### src/rtl/pipe_hazard_ctrl.sv
// Pipeline hazard controller: resolves stall requests into a stall mask, issues redirect
// flushes and PC loads (holding a redirect while the PC is frozen), sequences trap entry
// through a drain FSM, and tracks stall statistics with a saturating counter and a watchdog.
module pipe_hazard_ctrl #(
  parameter int unsigned NUM_STAGES    = 6,
  parameter int unsigned ADDR_WIDTH    = 32,
  parameter int unsigned SIDX_W        = 3,
  parameter int unsigned DRAIN_CYCLES  = 3,
  parameter int unsigned STALL_TIMEOUT = 1024
) (
  input  logic                  clk_i,
  input  logic                  rst_i,
  input  logic [NUM_STAGES-1:0] stall_req_i,
  input  logic                  redir_valid_i,
  input  logic [SIDX_W-1:0]     redir_stage_i,
  input  logic [ADDR_WIDTH-1:0] redir_addr_i,
  input  logic                  trap_req_i,
  input  logic [ADDR_WIDTH-1:0] trap_vec_i,
  output logic [NUM_STAGES-1:0] stall_o,
  output logic [NUM_STAGES-1:0] flush_o,
  output logic                  new_pc_valid_o,
  output logic [ADDR_WIDTH-1:0] new_pc_o,
  output logic                  trap_ack_o,
  output logic [31:0]           stall_cnt_o,
  output logic                  stall_timeout_o
);

  localparam int unsigned     WdW        = $clog2(STALL_TIMEOUT + 1);
  localparam logic [SIDX_W:0] NumStagesW = (SIDX_W + 1)'(NUM_STAGES);
  localparam logic [3:0]      DrainLast  = 4'(DRAIN_CYCLES - 1);
  localparam logic [WdW-1:0]  WdLast     = WdW'(STALL_TIMEOUT - 1);
  localparam logic [WdW-1:0]  WdMax      = WdW'(STALL_TIMEOUT);

  typedef enum logic [1:0] {StIdle, StDrain, StIssue} state_e;

  state_e                state_q, state_d;
  logic [3:0]            drain_cnt_q, drain_cnt_d;
  logic                  pend_valid_q, pend_valid_d;
  logic [SIDX_W-1:0]     pend_stage_q, pend_stage_d;
  logic [ADDR_WIDTH-1:0] pend_addr_q, pend_addr_d;
  logic [31:0]           stall_cnt_q, stall_cnt_d;
  logic [WdW-1:0]        wd_cnt_q, wd_cnt_d;
  logic                  timeout_q, timeout_d;

  logic [NUM_STAGES-1:0] stall_mask;
  logic [NUM_STAGES-1:0] redir_flush;
  logic                  redir_ok;
  logic                  drain_adv;

  // Stall mask: every stage at or below the highest requester holds.
  always_comb begin
    stall_mask = '0;
    for (int unsigned i = 0; i < NUM_STAGES; i++) begin
      stall_mask[i] = |(stall_req_i >> i);
    end
  end

  // Redirect flush vector: bubble stages 1..s; the PC slot is never flushed.
  always_comb begin
    redir_flush = '0;
    for (int unsigned i = 1; i < NUM_STAGES; i++) begin
      redir_flush[i] = (SIDX_W'(i) <= redir_stage_i);
    end
  end

  assign redir_ok  = redir_valid_i && (redir_stage_i != '0) &&
                     ({1'b0, redir_stage_i} < NumStagesW);
  // Drain only makes progress while nothing past the PC is holding.
  assign drain_adv = ~|stall_req_i[NUM_STAGES-1:1];

  // Outputs and FSM / pending-redirect next state.
  always_comb begin
    stall_o        = '0;
    flush_o        = '0;
    new_pc_valid_o = 1'b0;
    new_pc_o       = '0;
    trap_ack_o     = 1'b0;
    state_d        = state_q;
    drain_cnt_d    = drain_cnt_q;
    pend_valid_d   = pend_valid_q;
    pend_stage_d   = pend_stage_q;
    pend_addr_d    = pend_addr_q;

    unique case (state_q)
      StIdle: begin
        stall_o = stall_mask;
        if (trap_req_i) begin
          // Trap wins: same-cycle and pending redirects are discarded.
          state_d      = StDrain;
          drain_cnt_d  = '0;
          pend_valid_d = 1'b0;
        end else begin
          if (redir_ok) begin
            flush_o = redir_flush;
          end
          if (!stall_mask[0]) begin
            if (redir_ok) begin
              new_pc_valid_o = 1'b1;
              new_pc_o       = redir_addr_i;
              pend_valid_d   = 1'b0;
            end else if (pend_valid_q) begin
              new_pc_valid_o = 1'b1;
              new_pc_o       = pend_addr_q;
              pend_valid_d   = 1'b0;
            end
          end else if (redir_ok && (!pend_valid_q || (redir_stage_i >= pend_stage_q))) begin
            // Older (deeper or equal) redirect replaces the held one.
            pend_valid_d = 1'b1;
            pend_stage_d = redir_stage_i;
            pend_addr_d  = redir_addr_i;
          end
        end
      end
      StDrain: begin
        stall_o    = stall_mask;
        stall_o[0] = 1'b1;
        flush_o    = NUM_STAGES'(2);
        if (drain_adv) begin
          if (drain_cnt_q == DrainLast) begin
            state_d = StIssue;
          end else begin
            drain_cnt_d = drain_cnt_q + 4'd1;
          end
        end
      end
      StIssue: begin
        new_pc_valid_o = 1'b1;
        new_pc_o       = trap_vec_i;
        trap_ack_o     = 1'b1;
        flush_o        = ~NUM_STAGES'(1);
        state_d        = StIdle;
      end
      default: begin
        state_d = StIdle;
      end
    endcase

    if (rst_i) begin
      stall_o        = '0;
      flush_o        = '0;
      new_pc_valid_o = 1'b0;
      new_pc_o       = '0;
      trap_ack_o     = 1'b0;
    end
  end

  // Saturating stall counter and consecutive-stall watchdog.
  always_comb begin
    stall_cnt_d = stall_cnt_q;
    wd_cnt_d    = wd_cnt_q;
    timeout_d   = timeout_q;
    if (stall_o[0]) begin
      if (stall_cnt_q != '1) begin
        stall_cnt_d = stall_cnt_q + 32'd1;
      end
      if (wd_cnt_q != WdMax) begin
        wd_cnt_d = wd_cnt_q + 1'b1;
      end
      if (wd_cnt_q >= WdLast) begin
        timeout_d = 1'b1;
      end
    end else begin
      wd_cnt_d = '0;
    end
  end

  // State registers with synchronous reset.
  always_ff @(posedge clk_i) begin
    if (rst_i) begin
      state_q      <= StIdle;
      drain_cnt_q  <= '0;
      pend_valid_q <= 1'b0;
      pend_stage_q <= '0;
      pend_addr_q  <= '0;
      stall_cnt_q  <= '0;
      wd_cnt_q     <= '0;
      timeout_q    <= 1'b0;
    end else begin
      state_q      <= state_d;
      drain_cnt_q  <= drain_cnt_d;
      pend_valid_q <= pend_valid_d;
      pend_stage_q <= pend_stage_d;
      pend_addr_q  <= pend_addr_d;
      stall_cnt_q  <= stall_cnt_d;
      wd_cnt_q     <= wd_cnt_d;
      timeout_q    <= timeout_d;
    end
  end

  assign stall_cnt_o     = stall_cnt_q;
  assign stall_timeout_o = timeout_q;

endmodule
### config.mk
export PLATFORM = asap7
export DESIGN_NAME = pipe_hazard_ctrl
export DESIGN_NICKNAME = d
export VERILOG_FILES = /design/src/rtl/pipe_hazard_ctrl.sv
export SDC_FILE = /design/constraint.sdc
export NUM_CORES = 1
export LEC_CHECK = 0
export CORE_MARGIN = 1
export CORE_UTILIZATION = 57
export CORNER = BC
export CTS_CLUSTER_DIAMETER = 8
export DETAILED_ROUTE_END_ITERATION = 16
export DONT_BUFFER_PORTS = 1
export GPL_TIMING_DRIVEN = 0
export MAX_ROUTING_LAYER = M5
export PLACE_DENSITY = 0.78
export SLEW_MARGIN = 5
export SYNTH_ARGS = -nofsm -noshare
export SYNTH_HDL_FRONTEND = slang
export SYNTH_SLANG_ARGS = --single-unit
### constraint.sdc
# times in ps, capacitances in fF
create_clock -name clk_i -period 215 [get_ports clk_i]
set_clock_uncertainty 5 [all_clocks]
set_input_delay 32.25 -clock clk_i [delete_from_list [all_inputs] [get_ports clk_i]]
set_output_delay 32.25 -clock clk_i [all_outputs]
set_load 1 [all_outputs]
==> results.cfg, run 1 <==
[clock_network]
clock_latency_ps = 48
clockBufferDepth = 2
h-tree-depth = 3
cts.sinks = 86
cts_buffers = 9
cts_root_buf = BUFx4
clk_pin_slew_worst_paths_ps = 19
cts_tree = built

[power]
ir_drop_v = 0.00665
total_power_mw = 1.24
powerDensity_nw_per_um2 = 14800
p_leak_nw = 56.6

[synthesis]
yosys.area_share.simple = 0.296
synth_comb_area_leader = simple AND/OR/NAND/NOR gates
syn_nets = 625
synth_compound_area_frac = 0.228
synth.cell_area_um2 = 68.7
ys_warn_count = 1
synth-xor-area-share = 0.0354
syn_avg_cell_area_um2 = 0.125
syn_inst = 548
synth_fa_ha_area_frac = 0.00191
ys_types = 36
synth_seq_cells = 86
ys_seq_area_frac = 0.365

[finish]
multi_input_area_um2 = 39.5
finalNonFillerCells = 756
syn_to_final_growth_pct = 21.5
n_fill_cell = 593
fin_util = 0.709
layout-drive-gt1-share = 0.436
insertedDiodeCount = 0
final_cell_area_um2 = 83.5
nets = 748
ff_latch_area_um2 = 25.2

[global_route]
grt_util_m4 = 0.0402
gr-usage-m2 = 0.245
grt_pass1_wl_um = 2450
track_usage = 0.145
grt_pass1_vias = 5279
use_m3 = 0.217
overflow = 0
grt_most_used_layer = M2
grt_max_degree = 14

[routing]
drt_pass1_iterations = 3
drc_errors = 0
via_per_inst = 7.46
ant_nets = 0
initialDrtViolationCount = 92
drt_wl_total_um = 1630
vias = 5639
wl_per_cell_um = 2.16

[outcome]
status = complete, but fails checks
violations = setup timing

[floorplan]
die_w_um = 13.0
floorplan.initialDensity = 0.583
rows = 40
dieArea_um2 = 168
fp.dieH_um = 13.0
ios = 156
coreArea_um2 = 118

[setup_path]
path_max_fanout = 10
crit_arrival_ps = 199
crit_path_end_kind = output pin
slowest_delay_ps = 41
crit_path_cell_trace = BUFx3 -> NAND2x2 -> NOR2x1 -> AND4x2 -> BUFx6f -> AO22x1
cpMaxStageDelayCell = DFFHQNx1
crit_required_ps = 178
worstSetupPathType = reg -> out
crit_path_start_kind = register

[timing]
relSlewSlack = 0.857
min_period_ps = 236
slew_viol_final = 0
setup_viol = 37
hold_violations = 0
fin_crit_sh = 1.10
finalHoldWorstSlack_ps = 5.51
rsz0062_at_grt = true
max_freq_ghz = 4.24
setup_slack_ps = -20.8
fin_setup_tns_ps = -658
worstMarginPinSlew_ps = 45.9

[hold_path]
min_path_type = in -> reg

[place]
dp_cells = 628
hpwl_um = 1080
io_buffers = 0
place_ws_ps = -18.1
dpl_cell_area_um2 = 71.0
gp_routability_congestion = 0.586

[run]
maxCapViolCount = 0
-- Yosys cell counts, drive strengths merged --
cell type   n  share of area
AND4        8          0.012
NOR2       41          0.052
NAND2      59          0.076
OR2        14          0.018
MAJ         1         0.0019
NOR3        5          0.012
AO22       32          0.061
OAI21       7          0.012
AOI211      1         0.0025
AND2       17          0.022
INV        45          0.029
AO31        1         0.0034
OR3        22          0.028
XOR2        2         0.0047
AND3       39          0.050
OA211      41          0.070
AO21       43          0.055
DFFHQN     86           0.37
XNOR2      13          0.031
AO32        1         0.0017
AND5        2         0.0034
TIELO       1        0.00064
OA21       10          0.015
AOI21       5         0.0085
BUF        37          0.043
OR5         6          0.010
OR4         9          0.013
-- critical path, delay by kind of cell, from the launching register on --
kind / cells / cell delay [ps]
simple gates: 3 / 54
flops: 1 / 41
buf+inv: 2 / 36
compound gates: 1 / 18
-- report_power, final --
group | total (mW) | internal [mW] | switching [mW]
clock network | 0.394 | 0.190 | 0.204
logic | 0.197 | 0.107 | 0.0896
registers | 0.647 | 0.629 | 0.0181
-- logic make-up (layout without fill, tap and decap cells) --
| logic type | Yosys count | count (layout) |
|---|---|---|
| fa+ha+maj | 1 | 1 |
| flops | 86 | 86 |
| xor+xnor | 15 | 15 |
| compound gates | 141 | 141 |
| buf+inv | 82 | 210 |
| other cells | 1 | 1 |
| simple gates | 222 | 222 |
-- final timing paths --
path         slack, ps            start               to  cells after the start
min reg2reg         40  stall_cnt_o[14]  stall_cnt_o[14]                      1
min                  6   stall_req_i[0]     pend_valid_q                      2
max reg2reg         -3   stall_cnt_o[4]  stall_cnt_o[23]                      6
max                -21       state_q[0]     new_pc_o[17]                      6
-- metal layers --
layer | share of wire | routed length (µm) | up-vias
M1 | - | - | 2147
M2 | 0.35 | 567 | 2956
M6 | 0 | 0 | 0
M7 | 0 | 0 | -
M3 | 0.46 | 751 | 433
M4 | 0.13 | 219 | 103
M5 | 0.057 | 93 | 0
-- state kept, by name, summed over array words and instances (netlist names) --
| signal | count |
|---|---|
| wd_cnt_q | 11 |
| pend_addr_q | 32 |
| pend_stage_q | 3 |
| stall_cnt_o | 32 |
| pend_valid_q | 1 |
| drain_cnt_q | 4 |
| state_q | 2 |
| stall_timeout_o | 1 |
-- placed cells by master (no fill, tap or decap), types with 4 or more instances in the layout --
master	instances
NAND2x1	56
OA21x2	10
BUFx6f	13
AO21x1	43
BUFx3	40
OR4x1	9
OR5x1	5
AO22x2	13
INVx1	43
OAI21x1	7
OA211x2	41
DFFHQNx1	81
XNOR2x2	11
OR3x1	19
NOR2x1	41
AO22x1	19
AOI21x1	5
AND2x2	16
AND4x1	6
AND3x1	36
DFFHQNx2	5
OR2x2	14
NOR3x1	4
BUFx2	94
BUFx4	9
BUFx4f	5
-- timing repair --
action / 4_1_cts / 5_1_grt
setup endpoints to repair: 61 / 90
setup buffers: 26 / 13
pin swaps: 9 / 16
hold buffers: 71 / 0
endpoints found under the hold margin: 38 / 0
gates cloned: 1 / 3
gates resized for setup: 36 / 35
-- layout make-up --
cell class,instances,share of cell area
Inverter,45,0.0250
Sequential cell,86,0.301
Tie cell,1,0.000524
Timing Repair Buffer,114,0.111
Clock inverter,2,0.00175
Buffer,35,0.0400
Multi-Input combinational cell,379,0.473
Tap cell,80,0.0279
Clock buffer,14,0.0197
Note: power is estimated with default switching activity, not from simulation.
==> inputs of run 2 (changes only) <==
--- a/config.mk
+++ b/config.mk
@@ -13,7 +13,7 @@
 export DONT_BUFFER_PORTS = 1
 export GPL_TIMING_DRIVEN = 0
 export MAX_ROUTING_LAYER = M5
-export PLACE_DENSITY = 0.78
+export PLACE_DENSITY = 0.82
 export SLEW_MARGIN = 5
 export SYNTH_ARGS = -nofsm -noshare
 export SYNTH_HDL_FRONTEND = slang
==> results.cfg, run 2 (same netlist as run 1, synthesis figures left out) <==
[setup_path]
crit_path_end_kind = output pin
crit_arrival_ps = 200
path_max_fanout = 10
critPathTopFamily = simple AND/OR/NAND/NOR gates
crit_path_start_kind = register
r2r_cells = 6
ff2ff_setup_slack_ps = -13
crit_required_ps = 178
cpMaxStageDelayCell = DFFHQNx1
r2r_end = stall_cnt_o[23]
path_buf_inv = 2
crit_path_cell_trace = BUFx3 -> NAND2x2 -> NOR2x1 -> AND4x2 -> BUFx6f -> AO22x1
worstSetupPathType = reg -> out
reg2reg_from = stall_cnt_o[2]
slowest_delay_ps = 42

[outcome]
violations = setup timing
status = complete, but fails checks

[routing]
initialDrtViolationCount = 130
drt_pass1_iterations = 4
vias = 5745
wl_per_cell_um = 2.23
via_per_inst = 7.46
drt_wl_total_um = 1720
drc_errors = 0
ant_nets = 0

[clock_network]
h-tree-depth = 3
cts.sinks = 86
cts_buffers = 9
clock_latency_ps = 48
clockBufferDepth = 2
clk_pin_slew_worst_paths_ps = 20
cts_root_buf = BUFx4
cts_tree = built

[place]
hpwl_um = 1100
gp_routability_congestion = 0.582
io_buffers = 0

[floorplan]
die_w_um = 13.0
ios = 156
rows = 40
floorplan.initialDensity = 0.583
coreArea_um2 = 118
dieArea_um2 = 168
fp.dieH_um = 13.0

[finish]
final_cell_mix = BUFx2, DFFHQNx1, NAND2x1
layout-drive-gt1-share = 0.465
final_common_cell = BUFx2
syn_to_final_growth_pct = 25.8
nets = 762
insertedDiodeCount = 0

[timing]
min_period_ps = 237
hold_violations = 0
worstMarginPinSlew_ps = 45.7
slew_viol_final = 0
setup_viol = 83
rsz0062_at_grt = true
setup_slack_ps = -22.4
fin_crit_sh = 1.10
max_freq_ghz = 4.21
fin_setup_tns_ps = -1078
relSlewSlack = 0.857

[power]
total_power_mw = 1.35
powerDensity_nw_per_um2 = 15600
p_leak_nw = 61.2
ir_drop_v = 0.00938

[global_route]
track_usage = 0.147
overflow = 0
grt_max_degree = 15
grt_pass1_wl_um = 2460
grt_pass1_vias = 5265

[hold_path]
whs_path_depth = 2
min_path_type = in -> reg
hold_start = stall_req_i[0]
hold-path-endpoint = pend_valid_q

[run]
maxCapViolCount = 0
## run 2: cell types whose count changed in the layout (fill, tap and decap cells not counted), moves of 3 or more
cell / previous run / this run
AO22x1: 19 / 13
NAND2x1: 56 / 52
BUFx12f: 0 / 4
BUFx3: 40 / 50
NAND2x2: 3 / 8
BUFx6f: 13 / 16
BUFx4f: 5 / 1
AO22x2: 13 / 19
## run 2: report_power, final
group / total, mW / switching [mW] / internal, mW
Sequential: 0.647 / 0.0187 / 0.628
Clock: 0.493 / 0.220 / 0.273
Combinational: 0.211 / 0.0936 / 0.117
Total: 1.35 / 0.332 / 1.02
## run 2: worst register-to-register path, stage delays in order, from the launching register on
cell and delay (ps):
DFFHQNx1 49, OR5x1 44, NOR3x1 14, AND4x2 39, AND4x1 33, XNOR2x2 23, AND2x2 14
## run 2: how the worst max path moves through the flow
stage          slack, ps  cells after the start            start               to
6_report             -22                      6       state_q[0]     new_pc_o[26]
5_1_grt              -28                      6       state_q[0]     new_pc_o[26]
4_1_cts              -23                      6       state_q[0]     new_pc_o[22]
3_5_place_dp         -17                      6  stall_cnt_o[26]   stall_cnt_o[8]
3_3_place_gp         -17                      6  stall_cnt_o[26]   stall_cnt_o[8]
2_1_floorplan         -4                      6   stall_cnt_o[2]  stall_cnt_o[23]
## run 2: through the flow
step | hold WS (ps) | util | cell area [µm²] | cells | setup slack [ps]
global placement | 38.3 | 0.603 | 71.0 | 628 | -16.8
detailed placement | 38.5 | 0.603 | 71.0 | 628 | -17.2
global route | 1.74 | 0.734 | 86.4 | 770 | -28.1
floorplan | 36.3 | - | 68.7 | 548 | -4.43
finish | 4.13 | 0.734 | 86.4 | 770 | -22.4
CTS | 3.67 | 0.697 | 82.2 | 741 | -22.7
## run 2: final cells by class
cell class	count	area (µm²)
Clock inverter	2	0.175
Fill cell	507	31.4
Tap cell	80	2.33
Sequential cell	86	25.2
Clock buffer	14	2.17
Multi-Input combinational cell	380	40.0
Tie cell	1	0.0437
Timing Repair Buffer	127	10.7
Buffer	35	3.72
Inverter	45	2.07
## run 2: what timing repair did
item / 4_1_cts / 5_1_grt
pin swaps: 17 / 40
endpoints found under the hold margin: 38 / 0
hold buffers: 71 / 0
setup buffers: 26 / 24
gates resized for setup: 36 / 56
endpoints found under the setup margin: 60 / 104
cloned: 0 / 7
## run 2: layer usage
layer	vias up	global-route usage	routed length [µm]	part of all wire
M7	-	-	0	0
M6	0	-	0	0
M5	0	0.0519	112	0.065
M4	109	0.0388	215	0.13
M3	466	0.218	808	0.47
M2	2992	0.245	583	0.34
M1	2178	-	-	-
==> inputs of run 3 (changes only) <==
--- a/config.mk
+++ b/config.mk
@@ -13,7 +13,8 @@
 export DONT_BUFFER_PORTS = 1
 export GPL_TIMING_DRIVEN = 0
 export MAX_ROUTING_LAYER = M5
-export PLACE_DENSITY = 0.82
+export PLACE_DENSITY = 0.79
+export SKIP_CTS_REPAIR_TIMING = 1
 export SLEW_MARGIN = 5
 export SYNTH_ARGS = -nofsm -noshare
 export SYNTH_HDL_FRONTEND = slang
==> results.cfg, run 3 (same netlist as run 1, synthesis figures left out) <==
[floorplan]
coreArea_um2 = 118
dieArea_um2 = 168
fp.dieH_um = 13.0
ios = 156
rows = 40
die_w_um = 13.0
floorplan.initialDensity = 0.583

[finish]
insertedDiodeCount = 0
fin_util = 0.708
syn_to_final_growth_pct = 21.3
final_common_cell = BUFx2
nets = 746
n_fill_cell = 606
layout-drive-gt1-share = 0.441
final_cell_area_um2 = 83.4
final_cell_mix = BUFx2, DFFHQNx1, NAND2x1

[global_route]
overflow = 0
track_usage = 0.127
grt_pass1_wl_um = 2130
grt_max_degree = 16
grt_pass1_vias = 4528

[power]
powerDensity_nw_per_um2 = 15300
p_leak_nw = 56.3
ir_drop_v = 0.00946
total_power_mw = 1.28

[timing]
rsz0062_at_grt = true
relSlewSlack = 0.851
setup_slack_ps = -28.8
setup_viol = 62
max_freq_ghz = 4.10
hold_violations = 0
min_period_ps = 244
fin_crit_sh = 1.13
slew_viol_final = 0
worstMarginPinSlew_ps = 47.7

[clock_network]
h-tree-depth = 3
clk_pin_slew_worst_paths_ps = 20
clock_latency_ps = 49
cts_tree = built
cts_buffers = 9
clockBufferDepth = 2
cts_root_buf = BUFx4
cts.sinks = 86

[setup_path]
crit_path_end_kind = output pin
crit_arrival_ps = 207
worstSetupPathType = reg -> out
r2r_end = stall_cnt_o[23]
crit_path_start_kind = register
reg2reg_from = stall_cnt_o[2]
crit_required_ps = 178
ff2ff_setup_slack_ps = -15
path_max_fanout = 10
r2r_cells = 6

[routing]
vias = 5526
drc_errors = 0
wl_per_cell_um = 2.10
dr_wl_m4_um = 219
wl_m3_um = 710
ant_nets = 0
wl_m2_um = 560
drt_wl_total_um = 1580
via_per_inst = 7.33
initialDrtViolationCount = 75
drt_pass1_iterations = 4

[hold_path]
hold-path-endpoint = pend_valid_q
whs_path_depth = 2
min_path_type = in -> reg
hold_start = stall_req_i[0]

[outcome]
violations = setup timing
status = complete, but fails checks

[place]
gp_routability_congestion = 0.590
dpl_cell_area_um2 = 71.0
io_buffers = 0
hpwl_um = 1070

[run]
maxCapViolCount = 0
-- run 3: changes by cell type in the layout (fill, tap and decap cells not counted), sizes merged --
cell  change
INV       +3
BUF      -19
-- run 3: worst max-delay path by stage --
stage                          startpoint         endpoint  slack (ps)  cells after the start
after CTS                      state_q[1]     new_pc_o[28]         -48                      6
final                          state_q[0]      new_pc_o[9]         -29                      6
after detailed placement  stall_cnt_o[26]   stall_cnt_o[8]         -18                      6
after global placement    stall_cnt_o[26]   stall_cnt_o[8]         -17                      6
after global routing           state_q[0]     new_pc_o[15]         -34                      6
after floorplan            stall_cnt_o[2]  stall_cnt_o[23]          -4                      6
-- run 3: through the flow --
| stage | hold WS, ps | worst slack, ps | TNS, ps | std cells |
|---|---|---|---|---|
| after global placement | 38.5 | -16.5 | -389 | 628 |
| after floorplan | 36.3 | -4.43 | -10.1 | 548 |
| after global routing | 0.527 | -34.1 | -1382 | 754 |
| after CTS | -15.6 | -48.1 | -1768 | 644 |
| after detailed placement | 38.6 | -17.7 | -465 | 628 |
| final | 3.05 | -28.8 | -1097 | 754 |
-- run 3: layout make-up --
type | count | area [µm²] | area share
clock inverters | 5 | 0.452 | 0.00542
well taps | 80 | 2.33 | 0.0280
plain buffers | 37 | 3.34 | 0.0400
flip-flops and latches | 86 | 25.2 | 0.302
clock buffers | 11 | 1.59 | 0.0191
inverters | 45 | 2.01 | 0.0241
repair buffers | 109 | 8.79 | 0.105
multi-input cells | 380 | 39.6 | 0.475
tie cells | 1 | 0.0437 | 0.000525
-- run 3: worst max-delay path: stages (launching register included) --
cell	delay, ps
DFFHQNx1	44
BUFx3	17
NAND2x2	7
NOR2x1	12
AND4x2	39
BUFx6f	20
AO22x1	18
-- run 3: metal layers --
metal,GRT usage,part of all wire
M4,0.0395,0.14
M6,-,0
M5,0.0504,0.058
M2,0.229,0.35
M3,0.167,0.45
M7,-,0
-- run 3: power breakdown --
part / total, mW / leakage (nW) / switching (mW) / internal [mW]
Clock: 0.438 / 1.71 / 0.229 / 0.209
Sequential: 0.647 / 14.4 / 0.0187 / 0.628
Combinational: 0.191 / 40.2 / 0.0869 / 0.104
Total: 1.28 / 56.3 / 0.335 / 0.941
